===== src/rtl/div_pkg.sv =====
// div_pkg: shared state encoding, default width and counter sizing for div_sched
package div_pkg;
  typedef enum logic [1:0] {IDLE, CALC, DONE} state_t;
  localparam int DIV_W = 8;
  function automatic int cnt_w(input int w);
    return $clog2(w + 1);
  endfunction
endpackage


===== src/rtl/div_core.sv =====
// div_core: restoring divider datapath, one shift-subtract step per step strobe
module div_core #(
  parameter int W = 8
) (
  input  logic         clk,
  input  logic         rst,
  input  logic         load,
  input  logic         step,
  input  logic [W-1:0] a,
  input  logic [W-1:0] b,
  output logic [W-1:0] q,
  output logic [W-1:0] r
);
  logic [W-1:0] r_rem, r_quo, r_b;
  logic [W:0]   w_sh;
  logic         w_ge;
  logic [W-1:0] w_rem_n, w_quo_n;
  // The shifted remainder needs one extra bit so the compare against b never overflows.
  assign w_sh    = {r_rem, r_quo[W-1]};
  assign w_ge    = w_sh >= {1'b0, r_b};
  assign w_rem_n = W'(w_ge ? w_sh - {1'b0, r_b} : w_sh);
  assign w_quo_n = {r_quo[W-2:0], w_ge};
  // q/r show the values the next step produces, so the scheduler can capture the final result on the last step edge.
  assign q = w_quo_n;
  assign r = w_rem_n;
  // Operand load on acceptance, then one iteration per step.
  always_ff @(posedge clk or negedge rst) begin
    if (!rst) begin
      r_rem <= '0;
      r_quo <= '0;
      r_b   <= '0;
    end else if (load) begin
      r_rem <= '0;
      r_quo <= a;
      r_b   <= b;
    end else if (step) begin
      r_rem <= w_rem_n;
      r_quo <= w_quo_n;
    end
  end
endmodule


===== src/rtl/div_sched.sv =====
// div_sched: round-robin scheduler sharing one sequential divider among N requesters (option: DIV_ZERO_BYPASS_EN)
module div_sched
  import div_pkg::*;
#(
  parameter int N = 4,
  parameter int W = DIV_W
) (
  input  logic                 clk,
  input  logic                 rst,
  input  logic [N-1:0]         req_valid,
  input  logic [N*W-1:0]       req_a,
  input  logic [N*W-1:0]       req_b,
  output logic [N-1:0]         req_ready,
  output logic                 rsp_valid,
  input  logic                 rsp_ready,
  output logic [$clog2(N)-1:0] rsp_id,
  output logic [W-1:0]         rsp_q,
  output logic [W-1:0]         rsp_r,
  output logic                 rsp_err,
  output logic                 busy
);
  localparam int IW = $clog2(N);
  localparam int CW = cnt_w(W);
  state_t        r_state, w_nxt;
  logic [CW-1:0] r_cnt;
  logic [IW-1:0] r_last, w_id;
  logic          w_any, w_acc, w_last, w_zero;
  logic [W-1:0]  w_a, w_b, w_q, w_r;
  // Round-robin search starting just after the previous winner.
  always_comb begin
    w_any = 1'b0;
    w_id  = '0;
    for (int k = 1; k <= N; k++)
      if (!w_any && req_valid[IW'((int'(r_last) + k) % N)]) begin
        w_any = 1'b1;
        w_id  = IW'((int'(r_last) + k) % N);
      end
  end
  assign w_acc     = r_state == IDLE && w_any;
  assign req_ready = (rst && w_acc) ? N'(1) << w_id : '0;
  assign w_a       = req_a[int'(w_id)*W +: W];
  assign w_b       = req_b[int'(w_id)*W +: W];
  assign w_last    = r_state == CALC && r_cnt == CW'(W - 1);
  assign rsp_valid = r_state == DONE;
  assign busy      = r_state != IDLE;
`ifdef DIV_ZERO_BYPASS_EN
  assign w_zero = w_b == '0;
`else
  assign w_zero = 1'b0;
`endif
  div_core #(.W(W)) u_core (
    .clk  (clk),
    .rst  (rst),
    .load (w_acc),
    .step (r_state == CALC),
    .a    (w_a),
    .b    (w_b),
    .q    (w_q),
    .r    (w_r)
  );
  // Next-state selection.
  always_comb begin
    w_nxt = r_state;
    unique case (r_state)
      IDLE:    w_nxt = w_acc ? (w_zero ? DONE : CALC) : IDLE;
      CALC:    w_nxt = w_last ? DONE : CALC;
      DONE:    w_nxt = rsp_ready ? IDLE : DONE;
      default: w_nxt = IDLE;
    endcase
  end
  // State register.
  always_ff @(posedge clk or negedge rst) begin
    if (!rst) r_state <= IDLE;
    else      r_state <= w_nxt;
  end
  // Iteration counter and round-robin pointer; r_last also identifies the job in flight.
  always_ff @(posedge clk or negedge rst) begin
    if (!rst) begin
      r_cnt  <= '0;
      r_last <= IW'(N - 1);
    end else if (w_acc) begin
      r_cnt  <= '0;
      r_last <= w_id;
    end else if (r_state == CALC) begin
      r_cnt  <= r_cnt + 1'b1;
    end
  end
  // Response capture on entry to DONE, held until the next entry.
  always_ff @(posedge clk or negedge rst) begin
    if (!rst) begin
      rsp_id  <= '0;
      rsp_q   <= '0;
      rsp_r   <= '0;
      rsp_err <= 1'b0;
    end else if (w_last) begin
      rsp_id  <= r_last;
      rsp_q   <= w_q;
      rsp_r   <= w_r;
      rsp_err <= 1'b0;
    end else if (w_acc && w_zero) begin
      rsp_id  <= w_id;
      rsp_q   <= '1;
      rsp_r   <= w_a;
      rsp_err <= 1'b1;
    end
  end
endmodule


===== config.mk =====
export PLATFORM = ihp-sg13g2
export DESIGN_NAME = div_sched
export DESIGN_NICKNAME = d
export VERILOG_FILES = /design/src/rtl/div_pkg.sv /design/src/rtl/div_core.sv /design/src/rtl/div_sched.sv
export SDC_FILE = /design/constraint.sdc
export NUM_CORES = 1
export LEC_CHECK = 0
export ABC_CLOCK_PERIOD_IN_PS = 1850
export BUFFER_PORTS_ARGS = -buffer_cell sg13g2_buf_2
export CAP_MARGIN = 40
export CELL_PAD_IN_SITES_DETAIL_PLACEMENT = 1
export CELL_PAD_IN_SITES_GLOBAL_PLACEMENT = 2
export CORE_MARGIN = 30
export CORE_UTILIZATION = 35
export CTS_BUF_LIST = sg13g2_buf_8
export CTS_CLUSTER_SIZE = 6
export DETAILED_ROUTE_END_ITERATION = 8
export PLACE_DENSITY_LB_ADDON = 0.1
export SLEW_MARGIN = 20
export SYNTH_ARGS = -nofsm -noshare
export SYNTH_HDL_FRONTEND = slang
export SYNTH_SLANG_ARGS = --single-unit

===== constraint.sdc =====
create_clock -name clk -period 1.85 [get_ports clk]
set_clock_uncertainty 0.05 [all_clocks]
set_input_delay 0.0925 -clock clk [delete_from_list [all_inputs] [get_ports clk]]
set_output_delay 0.0925 -clock clk [all_outputs]
set_load 0.02 [all_outputs]

==> impl_metrics.env, run 1 <==
export IMPL_fp_dieW_um=187.8
export IMPL_cp_cell_sequence="nand2b_2 -> nand2_1 -> a221oi_1 -> buf_2 -> nor4_1 -> or4_1 -> buf_1 -> or4_1 -> nand3_1"
export IMPL_cts_clk_slew_worst_paths_ps=30
export IMPL_ys_flop_type="dfrbpq_1"
export IMPL_vdd_drop_max_v=0.004857
export IMPL_n_tap_cell=0
export IMPL_drive_gt1_share_pct=24.09
export IMPL_fmax_mhz=604.6
export IMPL_vias=2917
export IMPL_dieArea_mm2=0.03527
export IMPL_power_density_mw_per_mm2=806.0
export IMPL_ys_warn_count=1
export IMPL_firstDrtPassIters=4
export IMPL_slew_violations=0
export IMPL_maxCapViolCount=0
export IMPL_layout_cells_non_filler=469
export IMPL_io_pins=96
export IMPL_cts_buffer_depth=2
export IMPL_crit_type="flip-flop to flip-flop"
export IMPL_hold_start="rsp_ready"
export IMPL_final_cell_area_mm2=0.006920
export IMPL_p_int_mw=3.649
export IMPL_synth_top_area_share_pct=42.85
export IMPL_numCtsBuffers=9
export IMPL_clock_sinks=50
export IMPL_outcome="completed"
export IMPL_synthTopCellsByArea="dfrbpq_1 (43%), mux4_1 (11%), nand2_1 (6.3%)"
export IMPL_p_sw_share_pct=34.57
export IMPL_critical_path_max_stage_delay_ps=320
export IMPL_vias_per_cell=6.220
export IMPL_hold_path_class="input port to flip-flop"
export IMPL_p_switching_mw=1.928
export IMPL_fanout_violations=0
export IMPL_dpl_instance_area_mm2=0.006666
export IMPL_syn_instance_count=342
export IMPL_path_max_fanout=8
export IMPL_antenna_found_initial=0
export IMPL_hold_depth=3
export IMPL_r2r_slack_ps=200
export IMPL_synthToLayoutAreaGrowth_pct=21.04
export IMPL_nets=536
export IMPL_die_h_um=187.8
export IMPL_arrival_ps=1660
export IMPL_clkLatencyLatePin_ps=180
export IMPL_dp_final_hpwl_mm=12.74
export IMPL_synth_common_cells="dfrbpq_1 (50), nand2_1 (50), o21ai_1 (35), nand3_1 (32), buf_1 (17)"
export IMPL_h_tree_depth=3
export IMPL_wl_per_cell_um=32.42
export IMPL_wl_mm=15.21
export IMPL_final_antenna_net_count=0
export IMPL_cts_resized=0
export IMPL_start_util_pct=36.03
export IMPL_avgSynthCellArea_um2=16.72
export IMPL_yosys_register_bits=50
export IMPL_grt_pass1_wl_mm=23.38
export IMPL_ys_seq_area_share_pct=42.85
export IMPL_grt_pass1_vias=3276
export IMPL_cts_tree="done"
export IMPL_seq_power_share_pct=43.5
export IMPL_finalSetupTns_ps=0
export IMPL_grt_setup_unrepaired="no"
export IMPL_startpoint_type="flip-flop"
export IMPL_r2r_start="u_core.r_rem[2]$_DFFE_PN0P_"
export IMPL_critPathSlowestCell="or4_1"
export IMPL_gp_congestion=0.5947
export IMPL_cts_root_buf="buf_8"
export IMPL_port_buffers=94
export IMPL_hold_viol_final=0
export IMPL_worstPathRequired_ps=1860
export IMPL_path_common_cell="or4_1"
export IMPL_p_comb_share_pct=44.6
export IMPL_crit_path_end_kind="flip-flop"
export IMPL_postCtsHoldBufs=0
export IMPL_min_to="r_state[1]$_DFF_PN0_"
export IMPL_tightest_slew_ps=574.1
export IMPL_coreArea_mm2=0.01587
export IMPL_fin_crit_sh_pct=89.40
export IMPL_grt_remaining_overflow=0
export IMPL_max_slew_margin_pct=77.10
export IMPL_drtIter0Drc=136
export IMPL_synth_area_mm2=0.005717
export IMPL_diodes=0
export IMPL_p_clk_share_pct=11.8
export IMPL_drcViolationCount=0
export IMPL_static_leakage_power_nw=551.5
export IMPL_grt_max_degree=9
export IMPL_grt_use_total_pct=5.860
export IMPL_ys_types=32
export IMPL_row_count=33
export IMPL_r2r_end="rsp_r[1]$_DFFE_PN0P_"
export IMPL_synth_net_count=413
export IMPL_r2r_cells=9
export IMPL_period_needed_ps=1654
export IMPL_synth_largest_area_cell="dfrbpq_1"
export IMPL_post_route_util_pct=43.61
export IMPL_post_place_cells=453
export IMPL_finalSetupViolations=0
-- placed cells by master, fill, tap and decap left out, types with 2 or more instances in the layout --
cell type	n
a21o_1	7
a21oi_1	3
a221oi_1	4
a22oi_1	9
and2_1	10
buf_1	35
buf_2	99
buf_8	10
dfrbpq_1	50
inv_1	17
mux2_1	10
mux4_1	16
nand2_1	50
nand2b_1	7
nand3_1	32
nand4_1	2
nor2_1	16
nor2b_1	10
nor3_1	8
nor4_1	6
o21ai_1	35
or2_1	4
or4_1	16
xnor2_1	4
xor2_1	2
-- sequential cells by signal, indices dropped and copies added, names as in the netlist --
register / cells
u_core.r_rem: 8
r_cnt: 4
r_state: 2
r_last: 2
u_core.r_quo: 8
rsp_id: 2
rsp_q: 8
rsp_r: 8
u_core.r_b: 8
-- how the worst max path moves through the flow --
stage,from,to,slack [ps],cells after the start
finish,u_core.r_rem[2]$_DFFE_PN0P_,rsp_r[1]$_DFFE_PN0P_,200,9
global route,u_core.r_b[4]$_DFFE_PN0P_,rsp_r[6]$_DFFE_PN0P_,60,8
CTS,u_core.r_rem[2]$_DFFE_PN0P_,rsp_r[1]$_DFFE_PN0P_,100,8
detailed placement,u_core.r_rem[2]$_DFFE_PN0P_,u_core.r_rem[1]$_DFFE_PN0P_,120,8
global placement,u_core.r_rem[2]$_DFFE_PN0P_,u_core.r_rem[3]$_DFFE_PN0P_,210,8
floorplan,u_core.r_rem[2]$_DFFE_PN0P_,rsp_r[5]$_DFFE_PN0P_,400,9
-- timing repair --
item	CTS	global route
setup buffers	0	1
endpoints found under the hold margin	0	0
endpoints found under the setup margin	0	4
-- stage by stage --
stage	hold WS (ps)	setup slack, ps	power (mW)
after detailed placement	226.8	117.1	4.951
final	53.07	196.0	5.577
after CTS	41.26	105.0	5.626
after global routing	35.17	64.71	5.959
after global placement	221.4	205.2	4.910
after floorplan	139.5	399.1	4.289
-- critical path: cells and delay by family, from the launching register on --
family | cells | cell delay, ps
AO/OA/AOI/OAI | 1 | 140
flip-flops | 1 | 220
buffers and inverters | 2 | 300
AND/OR/NAND/NOR | 6 | 830
-- power groups by stage --
stage	registers [mW]	logic, mW	clock network, mW
final	2.43	2.49	0.661
after global routing	2.48	2.77	0.715
after CTS	2.43	2.51	0.678
after detailed placement	2.45	2.50	0
after global placement	2.43	2.48	0
after floorplan	2.47	1.82	0
-- logic make-up after synthesis --
logic type / count (synthesis) / share of synthesized area, %
and+or+nand+nor: 165 / 26.12
AOI/OAI and AO/OA: 58 / 10.31
DFF: 50 / 42.85
buffers and inverters: 36 / 5.237
muxes: 26 / 13.84
xor gates and xnor gates: 6 / 1.523
other: 1 / 0.1270
-- final cells by class --
type | count | area, µm²
inverter | 12 | 67.13
timing repair buffer | 136 | 1190
sequential | 50 | 2449
multi-input combinational | 255 | 2961
tie | 1 | 7.258
fill | 1148 | 8947
clock buffer | 9 | 212.3
clock inverter | 6 | 32.66
-- routing by layer --
metal   GRT usage, %  wire [µm]
Metal4             0        251
Metal5             0          6
Metal3         10.19       7499
Metal2         13.58       7448
Power figures use the tool's default switching activity.
==> run 2: changes to the inputs <==
Settings changed: CORE_UTILIZATION 35 to 36, SYNTH_HIERARCHICAL set to 1.
==> impl_metrics.env, run 2 <==
export IMPL_p_switching_mw=1.907
export IMPL_row_count=33
export IMPL_seq_power_share_pct=43.3
export IMPL_synth_net_count=413
export IMPL_cts_buffer_depth=2
export IMPL_p_sw_share_pct=33.15
export IMPL_avgSynthCellArea_um2=17.24
export IMPL_numCtsBuffers=9
export IMPL_hold_depth=3
export IMPL_ys_flop_type="dfrbpq_1"
export IMPL_hold_viol_final=0
export IMPL_yosys_register_bits=50
export IMPL_worstPathRequired_ps=1860
export IMPL_fin_crit_sh_pct=86.21
export IMPL_drive_gt1_share_pct=25.33
export IMPL_wl_per_cell_um=33.46
export IMPL_min_to="r_state[1]$_DFF_PN0_"
export IMPL_synth_top_area_share_pct=41.55
export IMPL_grt_setup_unrepaired="no"
export IMPL_final_common_cell="buf_2"
export IMPL_syn_instance_count=342
export IMPL_p_clk_share_pct=11.4
export IMPL_grt_pass1_wl_mm=23.37
export IMPL_drcViolationCount=0
export IMPL_hold_path_class="input port to flip-flop"
export IMPL_tightest_slew_ps=451.8
export IMPL_postCtsHoldBufs=0
export IMPL_post_place_cells=443
export IMPL_hold_start="rsp_ready"
export IMPL_finalSetupTns_ps=0
export IMPL_static_leakage_power_nw=557.3
export IMPL_fp_dieW_um=188.0
export IMPL_crit_type="flip-flop to flip-flop"
export IMPL_clock_sinks=50
export IMPL_final_antenna_net_count=0
export IMPL_port_buffers=94
export IMPL_fillCellCount=1104
export IMPL_fmax_mhz=627.0
export IMPL_die_h_um=188.0
export IMPL_cts_tree="done"
export IMPL_start_util_pct=37.01
export IMPL_power_density_mw_per_mm2=822.7
export IMPL_r2r_slack_ps=260
export IMPL_io_pins=96
export IMPL_vdd_drop_max_v=0.005263
export IMPL_period_needed_ps=1595
export IMPL_diodes=0
export IMPL_clkLatencyLatePin_ps=180
export IMPL_fanout_violations=0
export IMPL_firstDrtPassIters=4
export IMPL_cts_clk_slew_worst_paths_ps=30
export IMPL_regArea_mm2=0.002449
export IMPL_multi_input_area_mm2=0.003035
export IMPL_n_tap_cell=0
export IMPL_antenna_found_initial=0
export IMPL_arrival_ps=1600
export IMPL_yosysMostFrequentCell="dfrbpq_1"
export IMPL_vias=2833
export IMPL_outcome="completed"
export IMPL_synth_area_mm2=0.005895
export IMPL_p_comb_share_pct=45.4
export IMPL_cts_setup_buffers=0
export IMPL_slew_violations=0
export IMPL_cts_resized=0
export IMPL_p_int_mw=3.845
export IMPL_synthToLayoutAreaGrowth_pct=18.62
export IMPL_ys_seq_area_share_pct=41.55
export IMPL_grt_pass1_vias=3188
export IMPL_path_max_fanout=6
export IMPL_nets=525
export IMPL_gp_congestion=0.5666
export IMPL_wl_mm=15.33
export IMPL_dieArea_mm2=0.03533
export IMPL_vias_per_cell=6.186
export IMPL_final_cell_mix="buf_2 (100), dfrbpq_1 (50), nand2_1 (32)"
export IMPL_synth_common_cells="dfrbpq_1 (50), nand2_1 (32), mux2_1 (27), o21ai_1 (25), a21oi_1 (24)"
export IMPL_finalSetupViolations=0
export IMPL_drtIter0Drc=78
export IMPL_ys_warn_count=4
export IMPL_grt_remaining_overflow=0
export IMPL_r2r_end="rsp_r[6]$_DFFE_PN0P_"
export IMPL_grt_use_total_pct=5.857
export IMPL_h_tree_depth=3
export IMPL_startpoint_type="flip-flop"
export IMPL_maxCapViolCount=0
export IMPL_dp_final_hpwl_mm=12.58
export IMPL_crit_path_end_kind="flip-flop"
export IMPL_r2r_start="u_core/r_quo[7]$_DFFE_PN0P_"
export IMPL_synthTopCellsByArea="dfrbpq_1 (42%), mux4_1 (10%), mux2_1 (8.3%)"
export IMPL_ys_types=36
export IMPL_coreArea_mm2=0.01593
export IMPL_grt_max_degree=9
export IMPL_r2r_cells=8
export IMPL_layout_cells_non_filler=458
export IMPL_synth_largest_area_cell="dfrbpq_1"
export IMPL_cts_root_buf="buf_8"
export IMPL_max_slew_margin_pct=81.98
run 2: changes by cell type after synthesis, sizes merged, moves of 4 or more:
cell,change
nand3,-16
a21oi,+21
and4,+4
o21ai,-10
inv,+10
a21o,-5
or4,-15
a22oi,-4
nand3b,+4
xor2,+4
nand2,-19
mux2,+17
run 2: cell families after synthesis:
group                     after synthesis  synth area share (%)
AOI/OAI and AO/OA                      61                 10.12
muxes                                  43                 18.65
buffers and inverters                  47                 6.833
DFF                                    50                 41.55
other                                   1                0.1231
xor gates and xnor gates               11                 2.709
and+or+nand+nor                       129                 20.01
run 2: critical path, stage by stage, from the launching register on:
cell      delay, ps
dfrbpq_1        230
nand2b_1        150
a221oi_1        180
a221oi_1         80
o21ai_1         260
and2_1          220
nor2_1           80
xnor2_1          90
mux2_1          130
run 2: metal layers:
layer	up-vias	wire length, µm	track usage [%]	part of all wire [%]
Metal5	-	0	0	0
Metal4	0	122	0	0.80
Metal3	20	6636	9.119	43
Metal2	1327	8566	14.95	56
Metal1	1486	-	-	-
run 2: power by group through the flow:
stage	sequential [mW]	combinational (mW)	clock, mW
2_1_floorplan	2.50	1.92	0
3_3_place_gp	2.50	2.60	0
3_5_place_dp	2.51	2.62	0
4_1_cts	2.50	2.64	0.670
5_1_grt	2.54	2.89	0.709
6_report	2.49	2.61	0.655
run 2: worst max-delay path by stage:
| stage | from | end | slack, ps | cells past startpoint |
|---|---|---|---|---|
| floorplan | r_state[1]$_DFF_PN0_ | u_core/r_b[0]$_DFFE_PN0P_ | 420 | 7 |
| global placement | u_core/r_quo[7]$_DFFE_PN0P_ | rsp_r[6]$_DFFE_PN0P_ | 300 | 8 |
| detailed placement | u_core/r_b[5]$_DFFE_PN0P_ | rsp_r[6]$_DFFE_PN0P_ | 300 | 8 |
| CTS | r_last[1]$_DFFE_PN1P_ | req_ready[1] | 240 | 6 |
| global route | u_core/r_b[1]$_DFFE_PN0P_ | rsp_r[6]$_DFFE_PN0P_ | 130 | 8 |
| finish | u_core/r_quo[7]$_DFFE_PN0P_ | rsp_r[6]$_DFFE_PN0P_ | 260 | 8 |
run 2: final cells by class:
cell class | count | area share [%]
tie cells | 1 | 0.1038
flip-flops and latches | 50 | 35.03
repair buffers | 126 | 16.24
clock inverters | 6 | 0.4670
multi-input cells | 244 | 43.41
inverters | 22 | 1.713
clock buffers | 9 | 3.036
run 2: per-stage QoR:
step	cell area (µm²)	setup WS (ps)	utilization, %	power [mW]	hold WS, ps
after global placement	6748	299.1	42.37	5.104	237.2
after global routing	6993	130.1	43.91	6.146	63.33
after floorplan	5895	416.3	-	4.422	139.5
final	6993	255.1	43.91	5.753	74.71
after CTS	6993	243.4	43.91	5.808	63.55
after detailed placement	6748	301.0	42.37	5.127	260.4
==> run 3: changes to the inputs <==
Settings changed: PLACE_DENSITY set to 0.95, PLACE_DENSITY_LB_ADDON 0.1 to not set.
==> impl_metrics.env, run 3 (synthesis gave the netlist of run 2 again) <==
export IMPL_outcome="completed"
export IMPL_slew_violations=0
export IMPL_path_max_fanout=6
export IMPL_r2r_cells=8
export IMPL_drcViolationCount=0
export IMPL_dp_final_hpwl_mm=12.56
export IMPL_finalSetupTns_ps=0
export IMPL_start_util_pct=37.01
export IMPL_worst_path_buf_inv=0
export IMPL_nets=527
export IMPL_clock_sinks=50
export IMPL_startpoint_type="flip-flop"
export IMPL_regArea_mm2=0.002449
export IMPL_drive_gt1_share_pct=23.70
export IMPL_hold_path_class="input port to flip-flop"
export IMPL_wl_per_cell_um=32.73
export IMPL_clkLatencyLatePin_ps=180
export IMPL_wl_mm=15.05
export IMPL_p_int_mw=3.831
export IMPL_crit_family="compound AO/OA/AOI/OAI gates"
export IMPL_numCtsBuffers=9
export IMPL_vias=2791
export IMPL_fin_crit_sh_pct=88.03
export IMPL_cts_buffer_depth=2
export IMPL_vias_per_cell=6.067
export IMPL_final_antenna_net_count=0
export IMPL_finalSetupViolations=0
export IMPL_crit_path_end_kind="flip-flop"
export IMPL_postCtsHoldBufs=0
export IMPL_max_slew_margin_pct=79.55
export IMPL_cts_clk_slew_worst_paths_ps=30
export IMPL_grt_pass1_wl_mm=22.28
export IMPL_synthToLayoutAreaGrowth_pct=18.16
export IMPL_port_buffers=94
export IMPL_cp_depth=8
export IMPL_antenna_found_initial=0
export IMPL_multi_input_area_mm2=0.003035
export IMPL_arrival_ps=1640
export IMPL_fmax_mhz=614.1
export IMPL_period_needed_ps=1628
export IMPL_fanout_violations=0
export IMPL_cp_cell_sequence="nand2b_1 -> a221oi_1 -> a221oi_1 -> o21ai_1 -> and2_1 -> nor2_1 -> xnor2_1 -> mux2_1"
export IMPL_static_leakage_power_nw=554.7
export IMPL_h_tree_depth=3
export IMPL_fillCellCount=1119
export IMPL_p_total_mw=5.727
export IMPL_critPathSlowestCell="o21ai_1"
export IMPL_path_common_cell="a221oi_1"
export IMPL_grt_max_degree=9
export IMPL_gp_congestion=0.6005
export IMPL_cts_setup_buffers=0
export IMPL_firstDrtPassIters=4
export IMPL_final_common_cell="buf_2"
export IMPL_cts_tree="done"
export IMPL_diodes=0
export IMPL_cts_resized=0
export IMPL_vdd_drop_max_v=0.005673
export IMPL_p_switching_mw=1.895
export IMPL_tightest_slew_ps=512.7
export IMPL_row_count=33
export IMPL_worstPathRequired_ps=1860
export IMPL_coreArea_mm2=0.01593
export IMPL_p_sw_share_pct=33.10
export IMPL_p_comb_share_pct=45.2
export IMPL_drtIter0Drc=176
export IMPL_fp_dieW_um=188.0
export IMPL_io_pins=96
export IMPL_power_density_mw_per_mm2=822.2
export IMPL_final_cell_mix="buf_2 (95), dfrbpq_1 (50), nand2_1 (32), buf_1 (32), inv_1 (28)"
export IMPL_grt_pass1_vias=3073
export IMPL_seq_power_share_pct=43.5
export IMPL_dieArea_mm2=0.03533
export IMPL_hold_depth=3
export IMPL_cts_root_buf="buf_8"
export IMPL_hold_viol_final=0
export IMPL_p_clk_share_pct=11.3
export IMPL_grt_setup_unrepaired="no"
export IMPL_critical_path_max_stage_delay_ps=290
export IMPL_crit_type="flip-flop to flip-flop"
export IMPL_grt_remaining_overflow=0
export IMPL_n_tap_cell=0
export IMPL_maxCapViolCount=0
export IMPL_grt_use_total_pct=5.651
export IMPL_die_h_um=188.0
-- run 3: cell types whose count changed in the layout (fill, tap and decap cells not counted) --
cell,delta
buf_2,-5
buf_1,+9
buf_8,-2
-- run 3: power groups by stage --
stage	Combinational [mW]	Sequential (mW)	Clock, mW
6_report	2.59	2.49	0.650
5_1_grt	2.84	2.54	0.701
4_1_cts	2.61	2.50	0.664
3_5_place_dp	2.59	2.51	0
3_3_place_gp	2.52	2.48	0
2_1_floorplan	1.92	2.50	0
-- run 3: tightest hold or removal path, cell delays in order --
cell	delay, ps
buf_2	50
nand2b_1	60
nand2b_1	50
-- run 3: final timing paths --
| check | start | endpoint | slack, ps |
|---|---|---|---|
| min in group asynchronous | rst | rsp_r[4]$_DFFE_PN0P_ | 120 |
| hold / removal | rsp_ready | r_state[1]$_DFF_PN0_ | 60 |
| hold reg to reg | rsp_r[3]$_DFFE_PN0P_ | rsp_r[3]$_DFFE_PN0P_ | 270 |
| setup reg to reg | u_core/r_quo[7]$_DFFE_PN0P_ | rsp_r[6]$_DFFE_PN0P_ | 220 |
| setup / recovery | u_core/r_quo[7]$_DFFE_PN0P_ | rsp_r[6]$_DFFE_PN0P_ | 220 |
| max in group asynchronous | rst | u_core/r_b[4]$_DFFE_PN0P_ | 1110 |
-- run 3: per-layer routing --
metal | global-route usage, % | up-vias | routed length, µm
Metal4 | 0 | 0 | 81
Metal5 | 0 | - | 0
Metal3 | 9.080 | 23 | 6693
Metal2 | 14.06 | 1282 | 8279
Metal1 | - | 1486 | -
-- run 3: cell type report --
| class | count | share of cell area [%] |
|---|---|---|
| clock buffer | 9 | 3.048 |
| clock inverter | 6 | 0.4689 |
| inverter | 22 | 1.719 |
| tie | 1 | 0.1042 |
| multi-input combinational | 244 | 43.58 |
| timing repair buffer | 128 | 15.92 |
| sequential | 50 | 35.17 |
-- run 3: through the flow --
stage	hold slack, ps	worst slack, ps	instance area, µm²	std cells	util [%]
final	61.40	221.5	6965	460	43.73
after floorplan	139.5	416.3	5895	342	-
after global placement	241.0	283.2	6721	445	42.20
after detailed placement	256.3	257.8	6721	445	42.20
after global routing	43.95	112.4	6965	460	43.73
after CTS	51.26	236.7	6965	460	43.73
